$ cat src/rtl/mc_pkg.sv
// Shared encodings for the multi-cycle MIPS control sequencer: states, opcodes,
// funct codes, ALU control codes and datapath mux selects.
package mc_pkg;

  typedef enum logic [3:0] {
    S_FETCH   = 4'd0,
    S_DECODE  = 4'd1,
    S_MEMADR  = 4'd2,
    S_MEMRD   = 4'd3,
    S_MEMWB   = 4'd4,
    S_MEMWR   = 4'd5,
    S_RTYPEEX = 4'd6,
    S_RTYPEWB = 4'd7,
    S_BEQEX   = 4'd8,
    S_ADDIEX  = 4'd9,
    S_ADDIWB  = 4'd10,
    S_JEX     = 4'd11
  } state_t;

  localparam logic [5:0] OP_RTYPE = 6'b000000;
  localparam logic [5:0] OP_LW    = 6'b100011;
  localparam logic [5:0] OP_SW    = 6'b101011;
  localparam logic [5:0] OP_BEQ   = 6'b000100;
  localparam logic [5:0] OP_ADDI  = 6'b001000;
  localparam logic [5:0] OP_J     = 6'b000010;

  localparam logic [5:0] FN_ADD = 6'b100000;
  localparam logic [5:0] FN_SUB = 6'b100010;
  localparam logic [5:0] FN_AND = 6'b100100;
  localparam logic [5:0] FN_OR  = 6'b100101;
  localparam logic [5:0] FN_SLT = 6'b101010;

  localparam logic [2:0] ALU_AND = 3'b000;
  localparam logic [2:0] ALU_OR  = 3'b001;
  localparam logic [2:0] ALU_ADD = 3'b010;
  localparam logic [2:0] ALU_SUB = 3'b110;
  localparam logic [2:0] ALU_SLT = 3'b111;

  localparam logic [1:0] ALUOP_ADD   = 2'b00;
  localparam logic [1:0] ALUOP_SUB   = 2'b01;
  localparam logic [1:0] ALUOP_FUNCT = 2'b10;

  localparam logic [1:0] SRCB_REGB = 2'b00;
  localparam logic [1:0] SRCB_FOUR = 2'b01;
  localparam logic [1:0] SRCB_IMM  = 2'b10;
  localparam logic [1:0] SRCB_BR   = 2'b11;

  localparam logic [1:0] PCSRC_ALU  = 2'b00;
  localparam logic [1:0] PCSRC_OUT  = 2'b01;
  localparam logic [1:0] PCSRC_JUMP = 2'b10;

endpackage

$ cat src/rtl/mc_if.sv
// Controller <-> datapath/memory signal bundle. The controller is the master;
// the datapath and memory sit on the slave side. Optional mem_ready with MEM_READY_EN.
interface mc_if;
  logic [5:0] op;
  logic [5:0] funct;
  logic       zero;
`ifdef MEM_READY_EN
  // Memory handshake: an access in FETCH/MEMRD/MEMWR completes on the cycle
  // mem_ready=1; while it is 0 the controller holds state and withholds strobes.
  logic       mem_ready;
`endif
  logic       iord;
  logic       memwrite;
  logic       irwrite;
  logic       regdst;
  logic       memtoreg;
  logic       regwrite;
  logic       alusrca;
  logic [1:0] alusrcb;
  logic [1:0] pcsrc;
  logic       pcen;
  logic [2:0] alucontrol;
  logic       illegal_op;

  modport master (
    input  op, funct, zero,
`ifdef MEM_READY_EN
    input  mem_ready,
`endif
    output iord, memwrite, irwrite, regdst, memtoreg, regwrite,
           alusrca, alusrcb, pcsrc, pcen, alucontrol, illegal_op
  );

  modport slave (
    output op, funct, zero,
`ifdef MEM_READY_EN
    output mem_ready,
`endif
    input  iord, memwrite, irwrite, regdst, memtoreg, regwrite,
           alusrca, alusrcb, pcsrc, pcen, alucontrol, illegal_op
  );
endinterface

$ cat src/rtl/mc_aludec.sv
// ALU decoder: aluop selects fixed add/sub or a funct-driven R-type operation.
// Unknown funct (and aluop 11) fall back to add rather than trapping.
module mc_aludec
  import mc_pkg::*;
(
  input  logic [1:0] aluop,
  input  logic [5:0] funct,
  output logic [2:0] alucontrol
);

  always_comb begin
    alucontrol = ALU_ADD;
    case (aluop)
      ALUOP_SUB: alucontrol = ALU_SUB;
      ALUOP_FUNCT: begin
        case (funct)
          FN_SUB:  alucontrol = ALU_SUB;
          FN_AND:  alucontrol = ALU_AND;
          FN_OR:   alucontrol = ALU_OR;
          FN_SLT:  alucontrol = ALU_SLT;
          default: alucontrol = ALU_ADD;
        endcase
      end
      default: alucontrol = ALU_ADD;
    endcase
  end

endmodule

$ cat src/rtl/multicycle_controller.sv
// Moore control FSM for the multi-cycle MIPS datapath. Optional memory wait
// states are enabled with the MEM_READY_EN macro.
module multicycle_controller
  import mc_pkg::*;
#(
  parameter int STATE_W      = 4,
  parameter int ILLEGAL_TRAP = 1
) (
  input  logic               clk,
  input  logic               rst,
  mc_if.master               bus,
  output logic [STATE_W-1:0] state_dbg
);

  state_t     state_q, state_d;
  logic       mem_ok;
  logic       iord, memwrite, irwrite, regdst, memtoreg, regwrite, alusrca;
  logic [1:0] alusrcb, pcsrc, aluop;
  logic       pcwrite, branch, alu_used, illegal;
  logic [2:0] alu_dec;

`ifdef MEM_READY_EN
  assign mem_ok = bus.mem_ready;
`else
  assign mem_ok = 1'b1;
`endif

  always_ff @(posedge clk) begin
    if (rst) state_q <= S_FETCH;
    else     state_q <= state_d;
  end

  always_comb begin
    state_d  = state_q;
    iord     = 1'b0;
    memwrite = 1'b0;
    irwrite  = 1'b0;
    regdst   = 1'b0;
    memtoreg = 1'b0;
    regwrite = 1'b0;
    alusrca  = 1'b0;
    alusrcb  = SRCB_REGB;
    pcsrc    = PCSRC_ALU;
    aluop    = ALUOP_ADD;
    alu_used = 1'b0;
    pcwrite  = 1'b0;
    branch   = 1'b0;
    illegal  = 1'b0;
    case (state_q)
      S_FETCH: begin
        alusrcb  = SRCB_FOUR;
        alu_used = 1'b1;
        irwrite  = mem_ok;
        pcwrite  = mem_ok;
        if (mem_ok) state_d = S_DECODE;
      end
      S_DECODE: begin
        // Branch target is computed speculatively into ALUOut here.
        alusrcb  = SRCB_BR;
        alu_used = 1'b1;
        case (bus.op)
          OP_LW, OP_SW: state_d = S_MEMADR;
          OP_RTYPE:     state_d = S_RTYPEEX;
          OP_BEQ:       state_d = S_BEQEX;
          OP_ADDI:      state_d = S_ADDIEX;
          OP_J:         state_d = S_JEX;
          default: begin
            state_d = S_FETCH;
            illegal = (ILLEGAL_TRAP != 0);
          end
        endcase
      end
      S_MEMADR: begin
        alusrca  = 1'b1;
        alusrcb  = SRCB_IMM;
        alu_used = 1'b1;
        state_d  = (bus.op == OP_SW) ? S_MEMWR : S_MEMRD;
      end
      S_MEMRD: begin
        iord = 1'b1;
        if (mem_ok) state_d = S_MEMWB;
      end
      S_MEMWB: begin
        memtoreg = 1'b1;
        regwrite = 1'b1;
        state_d  = S_FETCH;
      end
      S_MEMWR: begin
        iord     = 1'b1;
        memwrite = mem_ok;
        if (mem_ok) state_d = S_FETCH;
      end
      S_RTYPEEX: begin
        alusrca  = 1'b1;
        aluop    = ALUOP_FUNCT;
        alu_used = 1'b1;
        state_d  = S_RTYPEWB;
      end
      S_RTYPEWB: begin
        regdst   = 1'b1;
        regwrite = 1'b1;
        state_d  = S_FETCH;
      end
      S_BEQEX: begin
        alusrca  = 1'b1;
        aluop    = ALUOP_SUB;
        alu_used = 1'b1;
        pcsrc    = PCSRC_OUT;
        branch   = 1'b1;
        state_d  = S_FETCH;
      end
      S_ADDIEX: begin
        alusrca  = 1'b1;
        alusrcb  = SRCB_IMM;
        alu_used = 1'b1;
        state_d  = S_ADDIWB;
      end
      S_ADDIWB: begin
        regwrite = 1'b1;
        state_d  = S_FETCH;
      end
      S_JEX: begin
        pcsrc   = PCSRC_JUMP;
        pcwrite = 1'b1;
        state_d = S_FETCH;
      end
      default: state_d = S_FETCH;
    endcase
  end

  mc_aludec u_aludec (
    .aluop      (aluop),
    .funct      (bus.funct),
    .alucontrol (alu_dec)
  );

  // Reset masks every output so an aborted instruction cannot leave a strobe behind.
  assign bus.iord       = !rst && iord;
  assign bus.memwrite   = !rst && memwrite;
  assign bus.irwrite    = !rst && irwrite;
  assign bus.regdst     = !rst && regdst;
  assign bus.memtoreg   = !rst && memtoreg;
  assign bus.regwrite   = !rst && regwrite;
  assign bus.alusrca    = !rst && alusrca;
  assign bus.alusrcb    = rst ? 2'b00 : alusrcb;
  assign bus.pcsrc      = rst ? 2'b00 : pcsrc;
  assign bus.pcen       = !rst && (pcwrite || (branch && bus.zero));
  assign bus.alucontrol = (rst || !alu_used) ? 3'b000 : alu_dec;
  assign bus.illegal_op = !rst && illegal;
  assign state_dbg      = rst ? '0 : STATE_W'(state_q);

endmodule

$ cat src/flat_wrapper.sv
// flat-port wrapper written by rule: the top's interface ports become plain ports
module multicycle_controller_flat import mc_pkg::*;
#(
  parameter int STATE_W      = 4,
  parameter int ILLEGAL_TRAP = 1
)
  (clk, rst, state_dbg, bus_op, bus_funct, bus_zero, bus_iord, bus_memwrite, bus_irwrite, bus_regdst, bus_memtoreg, bus_regwrite, bus_alusrca, bus_alusrcb, bus_pcsrc, bus_pcen, bus_alucontrol, bus_illegal_op);
  mc_if bus_i ();
  input  logic clk;
  input  logic rst;
  output logic [STATE_W-1:0] state_dbg;
  input wire logic [$bits(bus_i.op)-1:0] bus_op;
  input wire logic [$bits(bus_i.funct)-1:0] bus_funct;
  input wire logic [$bits(bus_i.zero)-1:0] bus_zero;
  output wire logic [$bits(bus_i.iord)-1:0] bus_iord;
  output wire logic [$bits(bus_i.memwrite)-1:0] bus_memwrite;
  output wire logic [$bits(bus_i.irwrite)-1:0] bus_irwrite;
  output wire logic [$bits(bus_i.regdst)-1:0] bus_regdst;
  output wire logic [$bits(bus_i.memtoreg)-1:0] bus_memtoreg;
  output wire logic [$bits(bus_i.regwrite)-1:0] bus_regwrite;
  output wire logic [$bits(bus_i.alusrca)-1:0] bus_alusrca;
  output wire logic [$bits(bus_i.alusrcb)-1:0] bus_alusrcb;
  output wire logic [$bits(bus_i.pcsrc)-1:0] bus_pcsrc;
  output wire logic [$bits(bus_i.pcen)-1:0] bus_pcen;
  output wire logic [$bits(bus_i.alucontrol)-1:0] bus_alucontrol;
  output wire logic [$bits(bus_i.illegal_op)-1:0] bus_illegal_op;
  assign bus_i.op = bus_op;
  assign bus_i.funct = bus_funct;
  assign bus_i.zero = bus_zero;
  assign bus_iord = bus_i.iord;
  assign bus_memwrite = bus_i.memwrite;
  assign bus_irwrite = bus_i.irwrite;
  assign bus_regdst = bus_i.regdst;
  assign bus_memtoreg = bus_i.memtoreg;
  assign bus_regwrite = bus_i.regwrite;
  assign bus_alusrca = bus_i.alusrca;
  assign bus_alusrcb = bus_i.alusrcb;
  assign bus_pcsrc = bus_i.pcsrc;
  assign bus_pcen = bus_i.pcen;
  assign bus_alucontrol = bus_i.alucontrol;
  assign bus_illegal_op = bus_i.illegal_op;
  multicycle_controller #(.STATE_W(STATE_W), .ILLEGAL_TRAP(ILLEGAL_TRAP)) u_core (.clk(clk), .rst(rst), .bus(bus_i), .state_dbg(state_dbg));
endmodule
$ cat config.mk
export PLATFORM = ihp-sg13g2
export DESIGN_NAME = multicycle_controller_flat
export DESIGN_NICKNAME = d
export VERILOG_FILES = /design/src/rtl/mc_pkg.sv /design/src/rtl/mc_if.sv /design/src/rtl/mc_aludec.sv /design/src/rtl/multicycle_controller.sv /design/src/flat_wrapper.sv
export SDC_FILE = /design/constraint.sdc
export NUM_CORES = 1
export LEC_CHECK = 0
export BUFFER_PORTS_ARGS = -buffer_cell sg13g2_buf_4
export CELL_PAD_IN_SITES_DETAIL_PLACEMENT = 1
export CELL_PAD_IN_SITES_GLOBAL_PLACEMENT = 2
export CORE_MARGIN = 24
export CORE_UTILIZATION = 29
export CTS_BUF_LIST = sg13g2_buf_4
export CTS_CLUSTER_DIAMETER = 30
export DETAILED_ROUTE_END_ITERATION = 8
export PLACE_DENSITY_LB_ADDON = 0.1
export REMOVE_ABC_BUFFERS = 1
export SYNTH_ARGS = -nofsm -noshare
export SYNTH_HDL_FRONTEND = slang
export SYNTH_SLANG_ARGS = --single-unit
$ cat constraint.sdc
create_clock -name clk -period 2 [get_ports clk]
set_input_delay 0 -clock clk [delete_from_list [all_inputs] [get_ports clk]]
set_output_delay 0 -clock clk [all_outputs]
set_load 0.01 [all_outputs]
# Word-level counts from Yosys, hierarchy flattened
# Cells that the tools add are included.
# word_totals
out_inout_bits,20
elab_cells,71
ff_bits,4
# op_classes
mux,24
n_eq_ne,22
n_reduce_logical,24
# ops
op,n
6-bit == test (second input constant),6
4-bit case mux with 6 select lines,1
4-bit case mux with 5 select lines,1
4-bit by 3-bit == test with 1-bit output (second input constant),4
4-bit == test (second input constant),4
1-bit two-way mux,12
3-bit case mux with 4 select lines,1
6-bit OR reduction,2
1-bit logical AND,10
4-bit by 2-bit == test with 1-bit output (second input constant),2
2-bit case mux with 2 select lines,2
2-bit OR reduction,4
6-bit by 2-bit == test with 1-bit output (second input constant),1
6-bit by 3-bit == test with 1-bit output (second input constant),1
6-bit by 4-bit == test with 1-bit output (second input constant),1
6-bit logical NOT,1
3-bit two-way mux,2
2-bit case mux with 3 select lines,1
3-bit case mux with 2 select lines,1
4-bit by 1-bit == test with 1-bit output (second input constant),1
4-bit logical NOT,1
2-bit two-way mux,2
4-bit two-way mux,1
4-bit OR reduction,1
5 further kinds,7

# Logic depth before layout (Yosys ltp)
# Gate-level depths: netlist (run 1).
# depth
depth_word,6
ltp_mapped,5

# Cells and area by module
# Synthesis (run 1) repeated with hierarchy kept, for this count alone.
# hier_totals
cells_unflattened,97
hier_area_um2,1117.6
# modules_own_cells
mod,cells_per_inst,seq_area_each_um2,instances,area_per_inst_um2
multicycle_controller,85,196.0,1,1008.7
mc_aludec,12,0.0,1,108.9

# Worst setup path after synthesis (run 1)
# No wires, ideal clock.
# synth_path
path_kind,register -> register
startpoint,reg u_core.state_q[0]
endpoint,reg u_core.state_q[0]
required_ns,1.865
stages_incl_launch_ff,6
path_slack_ns,1.175
setup_time_ns,0.135
t_arrival_ns,0.690
synth_period_minus_slack_ns,0.825
path_cell_list,dfrbpq_1 -> buf_16 -> nand2b_2 -> a21oi_2 -> o21ai_1 -> nor4_2
# synth_between
elab_chain_cells,2
# synth_rtl
element,line,rtl
"start, declared",multicycle_controller.sv:15,"state_t state_q, state_d;"
"start signal, assigned",multicycle_controller.sv:30,else state_q <= state_d;
"4-bit by 1-bit == test with 1-bit output, or another cell as far along",multicycle_controller.sv:49,case (state_q)
4-bit case mux with 6 select lines *,multicycle_controller.sv:49,
# Every way passes the cells marked *; elsewhere a longest branch is shown, timed or not.
# A chain may end at the register's enable or synchronous reset.

# Worst setup path after layout (run 1)
# layout_path
startpoint,reg u_core.state_q[2]
endpoint,out bus_alucontrol[0]
# layout_between
elab_chain_cells,6
# layout_rtl
element,line,rtl
branches (longest 5 deep; another with 4-bit == test),--,
3-bit two-way mux *,multicycle_controller.sv:148,assign bus.alucontrol = (rst || !alu_used) ? 3'b000 : alu_dec;
"end, declared",flat_wrapper.sv:25,output wire logic [$bits(bus_i.alucontrol)-1:0] bus_alucontrol;
# Mark *: on every way between the ends.

==> flow_summary_export.csv, run 1 <==
group,metric,value,unit
outcome,status,"complete, no violations",
finish,antenna_cells,0,
clocking,numCtsBuffers,3,
clocking,htree_num_levels,1,
place,pre_cts_slack,1.059,ns
synth,synth_top_cell_by_area,"dfrbpq_1",
floorplan,io_pins,35,
clocking,post-cts-setup-buffer-count,0,
synth,yosys-top-cells-area,"dfrbpq_1 17%, nor2_1 11%, a21oi_1 5.6%",
finish,top_regs,"u_core.state_q: 4 flops",
timing,maxSlewViolCount,0,
global_route,first_global_vias,853,
place,gp_congestion,0.5121,
detailed_routing,avgRoutedWirePerCell,26.94,microns
synth,synth_common_cells,"17 x nor2_1, 8 x inv_1, 7 x a21oi_1, 6 x nor3_1, 6 x o21ai_1",
setup_path,path_class,"reg -> out",
clocking,insertion_delay,0.16,ns
power,ir_drop,0.7920,mV
clocking,cts_buffer_depth,2,
clocking,clk_pin_slew_worst_paths,0.03,ns
timing,tightest_slew,0.2297,ns
place,portBuffers,34,
finish,regMostFlops,"u_core.state_q",
setup_path,cp_slowest_cell,"dfrbpq_1",
floorplan,die_area,12230,sq um
setup_path,critPathMaxFanout,6,
setup_path,worst-path-buf-inv,2,
synth,ys.flop_type,"dfrbpq_1",
clocking,tritoncts,"built",
global_route,grt_max_degree,9,
setup_path,arrival,1.11,ns
timing,maxSlewHeadroom,0.9084,
timing,fmax,0.9027,GHz
synth,syn_area,1136,sq um
synth,yosysSeqAreaShare,0.1725,
finish,fill_cells,280,
clocking,cts_hold_buf,0,
power,power.density,159.7,nW/um^2
floorplan,fp.coreArea,3538,sq um
global_route,grt_pass1_wl,5630,microns
setup_path,worst-r2r-setup-slack,1.05,ns
clocking,cts_root_buf,"buf_4",
setup_path,max_stage_delay,0.24,ns
run,maxCapViolations,0,
setup_path,cp_num_cells,5,
detailed_routing,drt-vias-per-instance,5.725,
power,p_leak,114.9,nW
timing,layout_min_cycle_time,1.108,ns
worst_hold_path,hold_path.class,"in -> reg",
floorplan,die_h,110.6,microns
detailed_routing,ant_nets,0,
synth,synth-seq-cells,4,
detailed_routing,vias,790,
place,dpl_cell_area,1602,sq um
setup_path,crit_family,"simple AND/OR/NAND/NOR gates",
detailed_routing,first_pass_iters,4,
worst_hold_path,hold_path_depth,3,
finish,area_growth,44.89,%
finish,post-route-util,0.4651,
synth,synth.most_common_cell,"nor2_1",
synth,synth_cell_types,30,
timing,holdWs,0.06301,ns
clocking,clock_sinks,4,
place,detailedPlacementHpwl,3223,microns
timing,setup_slack,0.8922,ns
synth,syn_inst,97,
timing,fin_tns_setup,0,ns
timing,period_share,0.5539,
finish,fin_nets,155,
synth,synth_top_cell_area_share,0.1725,
floorplan,start_util,0.3210,
global_route,grt-ovfl-total,0,
floorplan,die_x,110.6,microns
floorplan,rows,15,
timing,setup_violations,0,
detailed_routing,remaining_drc_errors,0,
setup_path,crit_chain,"nand2b_1, nor4_2, inv_1, nor3_2, buf_4",
global_route,antenna_found_initial,0,
synth,postSynthAreaPerCell,11.71,sq um
floorplan,tap_cells,0,
synth,yosysWarnings,1,
detailed_routing,drt-initial-drc-count,48,
detailed_routing,routed_wl,3718,microns
timing,drv_fanout,0,
setup_path,cp-end-kind,"primary output",
setup_path,worstSetupStartpointType,"flip-flop",
clocking,ctsResizeCount,0,
finish,stdcell_area,1646,sq um
finish,largest_reg_flops,4,
timing,rsz0062_at_grt,"false",
setup_path,cp.required,2.00,ns
timing,clock_skew,0.001905,ns
timing,hold_viol,0,
setup_path,r2r_cells,4,
finish,drive_gt1_frac,0.3188,
global_route,grt_use_total,0.04150,
==> worst register-to-register path, stage by stage (launching register included) <==
cell      delay [ns]
dfrbpq_1        0.24
buf_1           0.19
nor2_1          0.12
a221oi_1        0.18
a21oi_1         0.10
==> stage by stage <==
step | total power (W) | instances
4_1_cts | 0.0002651 | 138
3_3_place_gp | 0.0001854 | 135
2_1_floorplan | 0.0001428 | 95
5_1_grt | 0.0002767 | 138
6_report | 0.0002629 | 138
3_5_place_dp | 0.0001872 | 135
==> layout make-up <==
| cell class | count | area [sq um] | share of cell area |
|---|---|---|---|
| inverters | 8 | 43.55 | 0.02646 |
| multi-input cells | 79 | 796.5 | 0.4840 |
| clock buffers | 3 | 43.55 | 0.02646 |
| repair buffers | 40 | 537.1 | 0.3264 |
| flip-flops and latches | 4 | 196.0 | 0.1191 |
| tie cells | 4 | 29.03 | 0.01764 |
==> kinds of logic after synthesis <==
family                    share of synthesized area
and+or+nand+nor                              0.4713
AOI/OAI and AO/OA                            0.1788
buffers and inverters                        0.1198
xor gates and xnor gates                    0.05113
DFF                                          0.1725
other                                      0.006391
==> placed cells by master (no fill, tap or decap) <==
cell type and instances:
and4_1 1, a21oi_2 1, a21o_1 1, buf_4 37, xor2_1 2, nand2_1 5, a21oi_1 7, buf_1 6
nor2b_1 5, nand4_1 1, dfrbpq_1 4, nand2b_2 2, nor2_1 17, nor3_1 6, or2_1 3, a221oi_1 1
nor4_2 2, nand2b_1 2, o21ai_1 6, nor3_2 2, inv_1 8, tiehi 4, or4_1 1, nor4_1 5
or3_1 1, nand3_1 2, a22oi_1 4, xnor2_1 2
==> final timing paths <==
kind                                                   start                            to
worst max-delay path            u_core.state_q[2]$_SDFF_PP0_             bus_alucontrol[0]
worst min-delay path                               bus_op[3]  u_core.state_q[2]$_SDFF_PP0_
worst max register to register  u_core.state_q[2]$_SDFF_PP0_  u_core.state_q[1]$_SDFF_PP0_
worst min register to register  u_core.state_q[3]$_SDFF_PP0_  u_core.state_q[3]$_SDFF_PP0_
==> routing by layer <==
layer | global-route usage | wire length, microns | vias up
Metal1 | - | - | 419
Metal2 | 0.1025 | 2024 | 367
Metal3 | 0.06745 | 1670 | 4
Metal4 | 0 | 24 | 0
Metal5 | 0 | 0 | -
==> power by group <==
part	internal, W	switching (W)
Clock	0.0000544	0.0000226
Sequential	0.000111	0.00000269
Combinational	0.0000361	0.0000358
Total	0.000202	0.0000611
Note: power is estimated with default switching activity, not from simulation.
==> run 2, diff against run 1 <==
--- a/config.mk
+++ b/config.mk
@@ -5,11 +5,12 @@
 export SDC_FILE = /design/constraint.sdc
 export NUM_CORES = 1
 export LEC_CHECK = 0
+export ABC_AREA = 1
 export BUFFER_PORTS_ARGS = -buffer_cell sg13g2_buf_4
 export CELL_PAD_IN_SITES_DETAIL_PLACEMENT = 1
 export CELL_PAD_IN_SITES_GLOBAL_PLACEMENT = 2
 export CORE_MARGIN = 24
-export CORE_UTILIZATION = 29
+export CORE_UTILIZATION = 24
 export CTS_BUF_LIST = sg13g2_buf_4
 export CTS_CLUSTER_DIAMETER = 30
 export DETAILED_ROUTE_END_ITERATION = 8
==> constraint.sdc (replaced) <==
create_clock -name clk -period 1.05 [get_ports clk]
set_input_delay 0 -clock clk [delete_from_list [all_inputs] [get_ports clk]]
set_output_delay 0 -clock clk [all_outputs]
set_load 0.01 [all_outputs]
==> flow_summary_export.csv, run 2 <==
group,metric,value,unit
synth,postSynthAreaPerCell,9.748,sq um
run,maxCapViolations,0,
clocking,clock_sinks,4,
timing,clock_skew,0.0006856,ns
synth,synth_top_cell_by_area,"dfrbpq_1",
setup_path,path_class,"reg -> out",
synth,yosys-top-cells-area,"dfrbpq_1 18%, nand2_1 12%, nand3_1 11%",
finish,fill_cells,353,
timing,fin_tns_setup,0,ns
synth,syn_area,1072,sq um
finish,post-route-util,0.4029,
floorplan,fp.coreArea,4287,sq um
finish,antenna_cells,0,
detailed_routing,vias,786,
global_route,grt_max_degree,9,
timing,layout_min_cycle_time,0.9984,ns
clocking,tritoncts,"built",
clocking,clk_pin_slew_worst_paths,0.03,ns
global_route,antenna_found_initial,0,
synth,synth_top_cell_area_share,0.1827,
floorplan,die_h,114.8,microns
clocking,htree_num_levels,1,
floorplan,die_area,13190,sq um
clocking,cts_buffer_depth,2,
synth,synth_common_cells,"17 x inv_1, 17 x nand2_1, 16 x nor2_1, 13 x nand3_1, 10 x a21oi_1",
setup_path,critPathMaxFanout,4,
synth,yosysWarnings,1,
finish,top_regs,"u_core.state_q: 4 flops",
synth,synth-seq-cells,4,
place,dpl_cell_area,1573,sq um
place,portBuffers,34,
finish,final_common_cell,"buf_4",
global_route,grt_use_total,0.03653,
floorplan,die_x,114.8,microns
finish,largest_reg_flops,4,
floorplan,start_util,0.2501,
finish,area_growth,61.08,%
detailed_routing,remaining_drc_errors,0,
detailed_routing,avgRoutedWirePerCell,22.12,microns
floorplan,rows,17,
worst_hold_path,hold_path.class,"in -> reg",
synth,yosysSeqAreaShare,0.1827,
detailed_routing,ant_nets,0,
setup_path,cp.required,1.05,ns
global_route,first_global_vias,835,
clocking,insertion_delay,0.15,ns
power,ir_drop,4.256,mV
power,power.density,294.5,nW/um^2
clocking,cts_hold_buf,0,
timing,rsz0062_at_grt,"true",
place,detailedPlacementHpwl,3069,microns
timing,hold_viol,0,
floorplan,tap_cells,0,
timing,maxSlewHeadroom,0.9198,
timing,setup_violations,0,
synth,synth_cell_types,20,
synth,ys.flop_type,"dfrbpq_1",
timing,holdWs,0.05997,ns
timing,period_share,0.9508,
global_route,grt-ovfl-total,0,
synth,syn_inst,110,
finish,mostFrequentLayoutCells,"36 x buf_4, 17 x inv_1, 16 x nand2_1",
finish,stdcell_area,1727,sq um
finish,fin_nets,177,
power,p_leak,153.8,nW
finish,drive_gt1_frac,0.3625,
floorplan,io_pins,35,
detailed_routing,first_pass_iters,4,
outcome,status,"complete, no violations",
clocking,numCtsBuffers,3,
detailed_routing,drt-vias-per-instance,4.913,
setup_path,arrival,1.00,ns
place,gp_congestion,0.5045,
timing,drv_fanout,0,
detailed_routing,drt-initial-drc-count,21,
setup_path,worstSetupStartpointType,"flip-flop",
global_route,grt_pass1_wl,5263,microns
finish,regMostFlops,"u_core.state_q",
timing,fmax,1.002,GHz
timing,tightest_slew,0.2010,ns
setup_path,cp-end-kind,"primary output",
detailed_routing,routed_wl,3539,microns
clocking,cts_root_buf,"buf_4",
timing,maxSlewViolCount,0,
run 2: changes by cell type in the layout (fill, tap and decap cells not counted), moves of 4 or more:
| cell | previous run | this run |
|---|---|---|
| dfrbpq_1 | 4 | 0 |
| dfrbpq_2 | 0 | 4 |
| buf_1 | 6 | 11 |
| nand3_1 | 2 | 13 |
| a22oi_1 | 4 | 0 |
| inv_1 | 8 | 17 |
| nand2_2 | 0 | 6 |
| nor4_1 | 5 | 0 |
| o21ai_1 | 6 | 1 |
| nand2_1 | 5 | 16 |
| nor2_2 | 0 | 6 |
run 2: final timing paths:
check | endpoint | start | slack (ns) | cells past startpoint
min reg2reg | u_core.state_q[3]$_SDFF_PP0_ | u_core.state_q[3]$_SDFF_PP0_ | 0.41 | 2
max | bus_alucontrol[1] | u_core.state_q[0]$_SDFF_PP0_ | 0.05 | 7
min | u_core.state_q[2]$_SDFF_PP0_ | bus_op[3] | 0.06 | 3
max reg2reg | u_core.state_q[2]$_SDFF_PP0_ | u_core.state_q[2]$_SDFF_PP0_ | 0.13 | 6
run 2: kinds of logic after synthesis:
family / after synthesis / synth area share
AO/OA/AOI/OAI: 12 / 0.1049
other: 1 / 0.006768
buffers and inverters: 20 / 0.1168
flip-flops: 4 / 0.1827
AND/OR/NAND/NOR: 73 / 0.5888
run 2: layout make-up:
cell class / instances / area, sq um / area share
Sequential cell: 4 / 203.2 / 0.1176
Timing Repair Buffer: 45 / 582.4 / 0.3372
Inverter: 19 / 110.7 / 0.06408
Multi-Input combinational cell: 85 / 758.4 / 0.4391
Tie cell: 4 / 29.03 / 0.01681
Clock buffer: 3 / 43.55 / 0.02521
run 2: power breakdown:
group          switching (W)  internal, W
Clock              0.0000389     0.000104
Sequential        0.00000509     0.000214
Combinational      0.0000690    0.0000776
Total               0.000113     0.000396
run 2: worst max-delay path, cell delays in order (launching register included):
cell and delay, ns:
dfrbpq_2 0.21, inv_4 0.04, nand2_2 0.05, nor2_2 0.09
buf_1 0.11, o21ai_1 0.11, a21oi_1 0.11, buf_4 0.12
run 2: what timing repair did:
action                                  4_1_cts  5_1_grt
endpoints found under the setup margin        2        4
setup buffers                                 1       10
hold endpoints to repair                      0        0
pin swaps                                     1        6
resized for setup                             2        7
run 2: layer usage:
metal | up-vias | wire (microns) | GRT usage | part of all wire
Metal4 | 0 | 28 | 0 | 0.0079
Metal3 | 2 | 1425 | 0.05516 | 0.40
Metal1 | 447 | - | - | -
Metal2 | 337 | 2084 | 0.09596 | 0.59
Metal5 | - | 0 | 0 | 0
run 2: stage by stage:
step | cells | worst slack (ns) | total power (W)
floorplan | 112 | 0.2892 | 0.0002749
global placement | 146 | 0.09754 | 0.0003528
detailed placement | 146 | 0.1069 | 0.0003540
CTS | 150 | 0.004763 | 0.0004993
global route | 160 | -0.02788 | 0.0005405
finish | 160 | 0.05162 | 0.0005087
==> run 3, diff against run 2 <==
--- a/config.mk
+++ b/config.mk
@@ -14,6 +14,7 @@
 export CTS_BUF_LIST = sg13g2_buf_4
 export CTS_CLUSTER_DIAMETER = 30
 export DETAILED_ROUTE_END_ITERATION = 8
+export HOLD_SLACK_MARGIN = 0.12
 export PLACE_DENSITY_LB_ADDON = 0.1
 export REMOVE_ABC_BUFFERS = 1
 export SYNTH_ARGS = -nofsm -noshare
==> flow_summary_export.csv, run 3 (same netlist as run 2, synthesis figures left out) <==
group,metric,value,unit
floorplan,io_pins,35,
setup_path,crit_family,"buffers and inverters",
clocking,cts_root_buf,"buf_4",
power,ir_drop,4.257,mV
finish,fill_cells,352,
floorplan,die_x,114.8,microns
worst_hold_path,worstHoldStart,"bus_op[2]",
floorplan,die_h,114.8,microns
finish,post-route-util,0.4075,
setup_path,cp.required,1.05,ns
finish,antenna_cells,0,
worst_hold_path,hold_path_depth,5,
clocking,numCtsBuffers,3,
worst_hold_path,hold_path.class,"in -> reg",
setup_path,worst-r2r-setup-slack,0.11,ns
power,switchingPower,0.0001143,W
setup_path,r2r_start,"u_core.state_q[2]$_SDFF_PP0_",
setup_path,r2r_cells,6,
run,maxCapViolations,0,
floorplan,start_util,0.2501,
setup_path,arrival,1.01,ns
power,p_leak,152.7,nW
timing,clock_skew,0.0006476,ns
timing,maxSlewViolCount,0,
finish,largest_reg_flops,4,
finish,area_growth,62.94,%
detailed_routing,drt-initial-drc-count,20,
finish,top_regs,"u_core.state_q: 4 flops",
detailed_routing,ant_nets,0,
power,power.density,293.1,nW/um^2
power,p_seq_frac,0.429,
global_route,grt-ovfl-total,0,
floorplan,die_area,13190,sq um
setup_path,path_class,"reg -> out",
global_route,antenna_found_initial,0,
detailed_routing,vias,792,
timing,setup_slack,0.03784,ns
global_route,grt_use_total,0.03661,
timing,hold_viol,0,
clocking,htree_num_levels,1,
global_route,grt_pass1_wl,5270,microns
finish,drive_gt1_frac,0.3665,
floorplan,rows,17,
timing,layout_min_cycle_time,1.012,ns
timing,tightest_slew,0.2019,ns
finish,regMostFlops,"u_core.state_q",
place,portBuffers,34,
detailed_routing,first_pass_iters,4,
power,combinationalPowerShare,0.293,
finish,final_common_cell,"buf_4",
floorplan,fp.coreArea,4287,sq um
setup_path,worst-path-buf-inv,3,
floorplan,tap_cells,0,
power,switching_share,0.2231,
clocking,clk_pin_slew_worst_paths,0.03,ns
worst_hold_path,worst_hold_path.endpoint,"u_core.state_q[3]$_SDFF_PP0_",
clocking,insertion_delay,0.15,ns
power,clock_power_share,0.278,
setup_path,worstSetupStartpointType,"flip-flop",
clocking,cts_buffer_depth,2,
setup_path,cp-end-kind,"primary output",
setup_path,cp_slowest_cell,"dfrbpq_2",
global_route,first_global_vias,840,
timing,period_share,0.9640,
setup_path,r2r_end,"u_core.state_q[2]$_SDFF_PP0_",
place,gp_congestion,0.5045,
setup_path,crit_chain,"inv_4, nand2_2, nor2_2, buf_1, o21ai_1, a21oi_1, buf_4",
clocking,clock_sinks,4,
timing,rsz0062_at_grt,"true",
global_route,grt_max_degree,9,
setup_path,critPathMaxFanout,4,
power,intPower,0.0003978,W
timing,maxSlewHeadroom,0.9195,
detailed_routing,remaining_drc_errors,0,
detailed_routing,avgRoutedWirePerCell,22.08,microns
timing,drv_fanout,0,
setup_path,max_stage_delay,0.21,ns
detailed_routing,routed_wl,3555,microns
place,detailedPlacementHpwl,3069,microns
finish,mostFrequentLayoutCells,"36 x buf_4, 17 x inv_1, 16 x nand2_1",
finish,fin_nets,178,
place,pre_cts_slack,0.1069,ns
clocking,tritoncts,"built",
outcome,status,"complete, no violations",
timing,fmax,0.9880,GHz
timing,setup_violations,0,
detailed_routing,drt-vias-per-instance,4.919,
## run 3: how the worst max path moves through the flow
stage | start | slack [ns] | cells after the start | endpoint
2_1_floorplan | u_core.state_q[3]$_SDFF_PP0_ | 0.29 | 6 | u_core.state_q[3]$_SDFF_PP0_
3_3_place_gp | u_core.state_q[3]$_SDFF_PP0_ | 0.1 | 6 | u_core.state_q[2]$_SDFF_PP0_
3_5_place_dp | u_core.state_q[3]$_SDFF_PP0_ | 0.11 | 6 | u_core.state_q[3]$_SDFF_PP0_
4_1_cts | u_core.state_q[1]$_SDFF_PP0_ | 0.005 | 7 | bus_illegal_op
5_1_grt | u_core.state_q[0]$_SDFF_PP0_ | -0.03 | 8 | bus_alucontrol[0]
6_report | u_core.state_q[0]$_SDFF_PP0_ | 0.04 | 7 | bus_alucontrol[1]
## run 3: routing by layer
layer   part of all wire  up-vias  routed length (microns)  global-route usage
Metal1                 -      449                        -                   -
Metal2              0.60      341                     2124             0.09633
Metal3              0.40        2                     1428             0.05516
Metal4           0.00056        0                        2                   0
Metal5                 0        -                        0                   0
## run 3: layout make-up
class / count / area [sq um] / share of cell area
inverters: 19 / 110.7 / 0.06334
tie cells: 4 / 29.03 / 0.01661
repair buffers: 46 / 598.8 / 0.3427
flip-flops and latches: 4 / 203.2 / 0.1163
multi-input cells: 85 / 762.0 / 0.4361
clock buffers: 3 / 43.55 / 0.02492
## run 3: repair_timing
action                                  in CTS  in global routing
hold buffers                                 1                  0
setup buffers                                1                 10
resized for setup                            2                  8
pin swaps                                    1                  6
cloned                                       0                  0
endpoints found under the setup margin       2                  4
hold endpoints to repair                     1                  0
## run 3: metrics by stage
step	hold WS, ns	power [W]	TNS [ns]	area (sq um)	instances
2_1_floorplan	0.03526	0.0002749	0	1080	112
3_3_place_gp	0.2057	0.0003528	0	1573	146
3_5_place_dp	0.2085	0.0003540	0	1573	146
4_1_cts	0.1798	0.0005016	0	1644	151
5_1_grt	0.2144	0.0005437	-0.08384	1747	161
6_report	0.1818	0.0005122	0	1747	161
## run 3: worst reg2reg max path, delay by kind of cell (launching register included)
family	cells	stage delay [ns]
simple gates	3	0.35
flops	1	0.20
buf+inv	2	0.16
compound gates	1	0.10
## run 3: power by group through the flow
stage          logic [W]  registers [W]  clock network, W
2_1_floorplan  0.0000566       0.000218                 0
3_3_place_gp    0.000134       0.000219                 0
3_5_place_dp    0.000135       0.000219                 0
4_1_cts         0.000138       0.000218          0.000145
5_1_grt         0.000166       0.000220          0.000158
6_report        0.000150       0.000220          0.000143
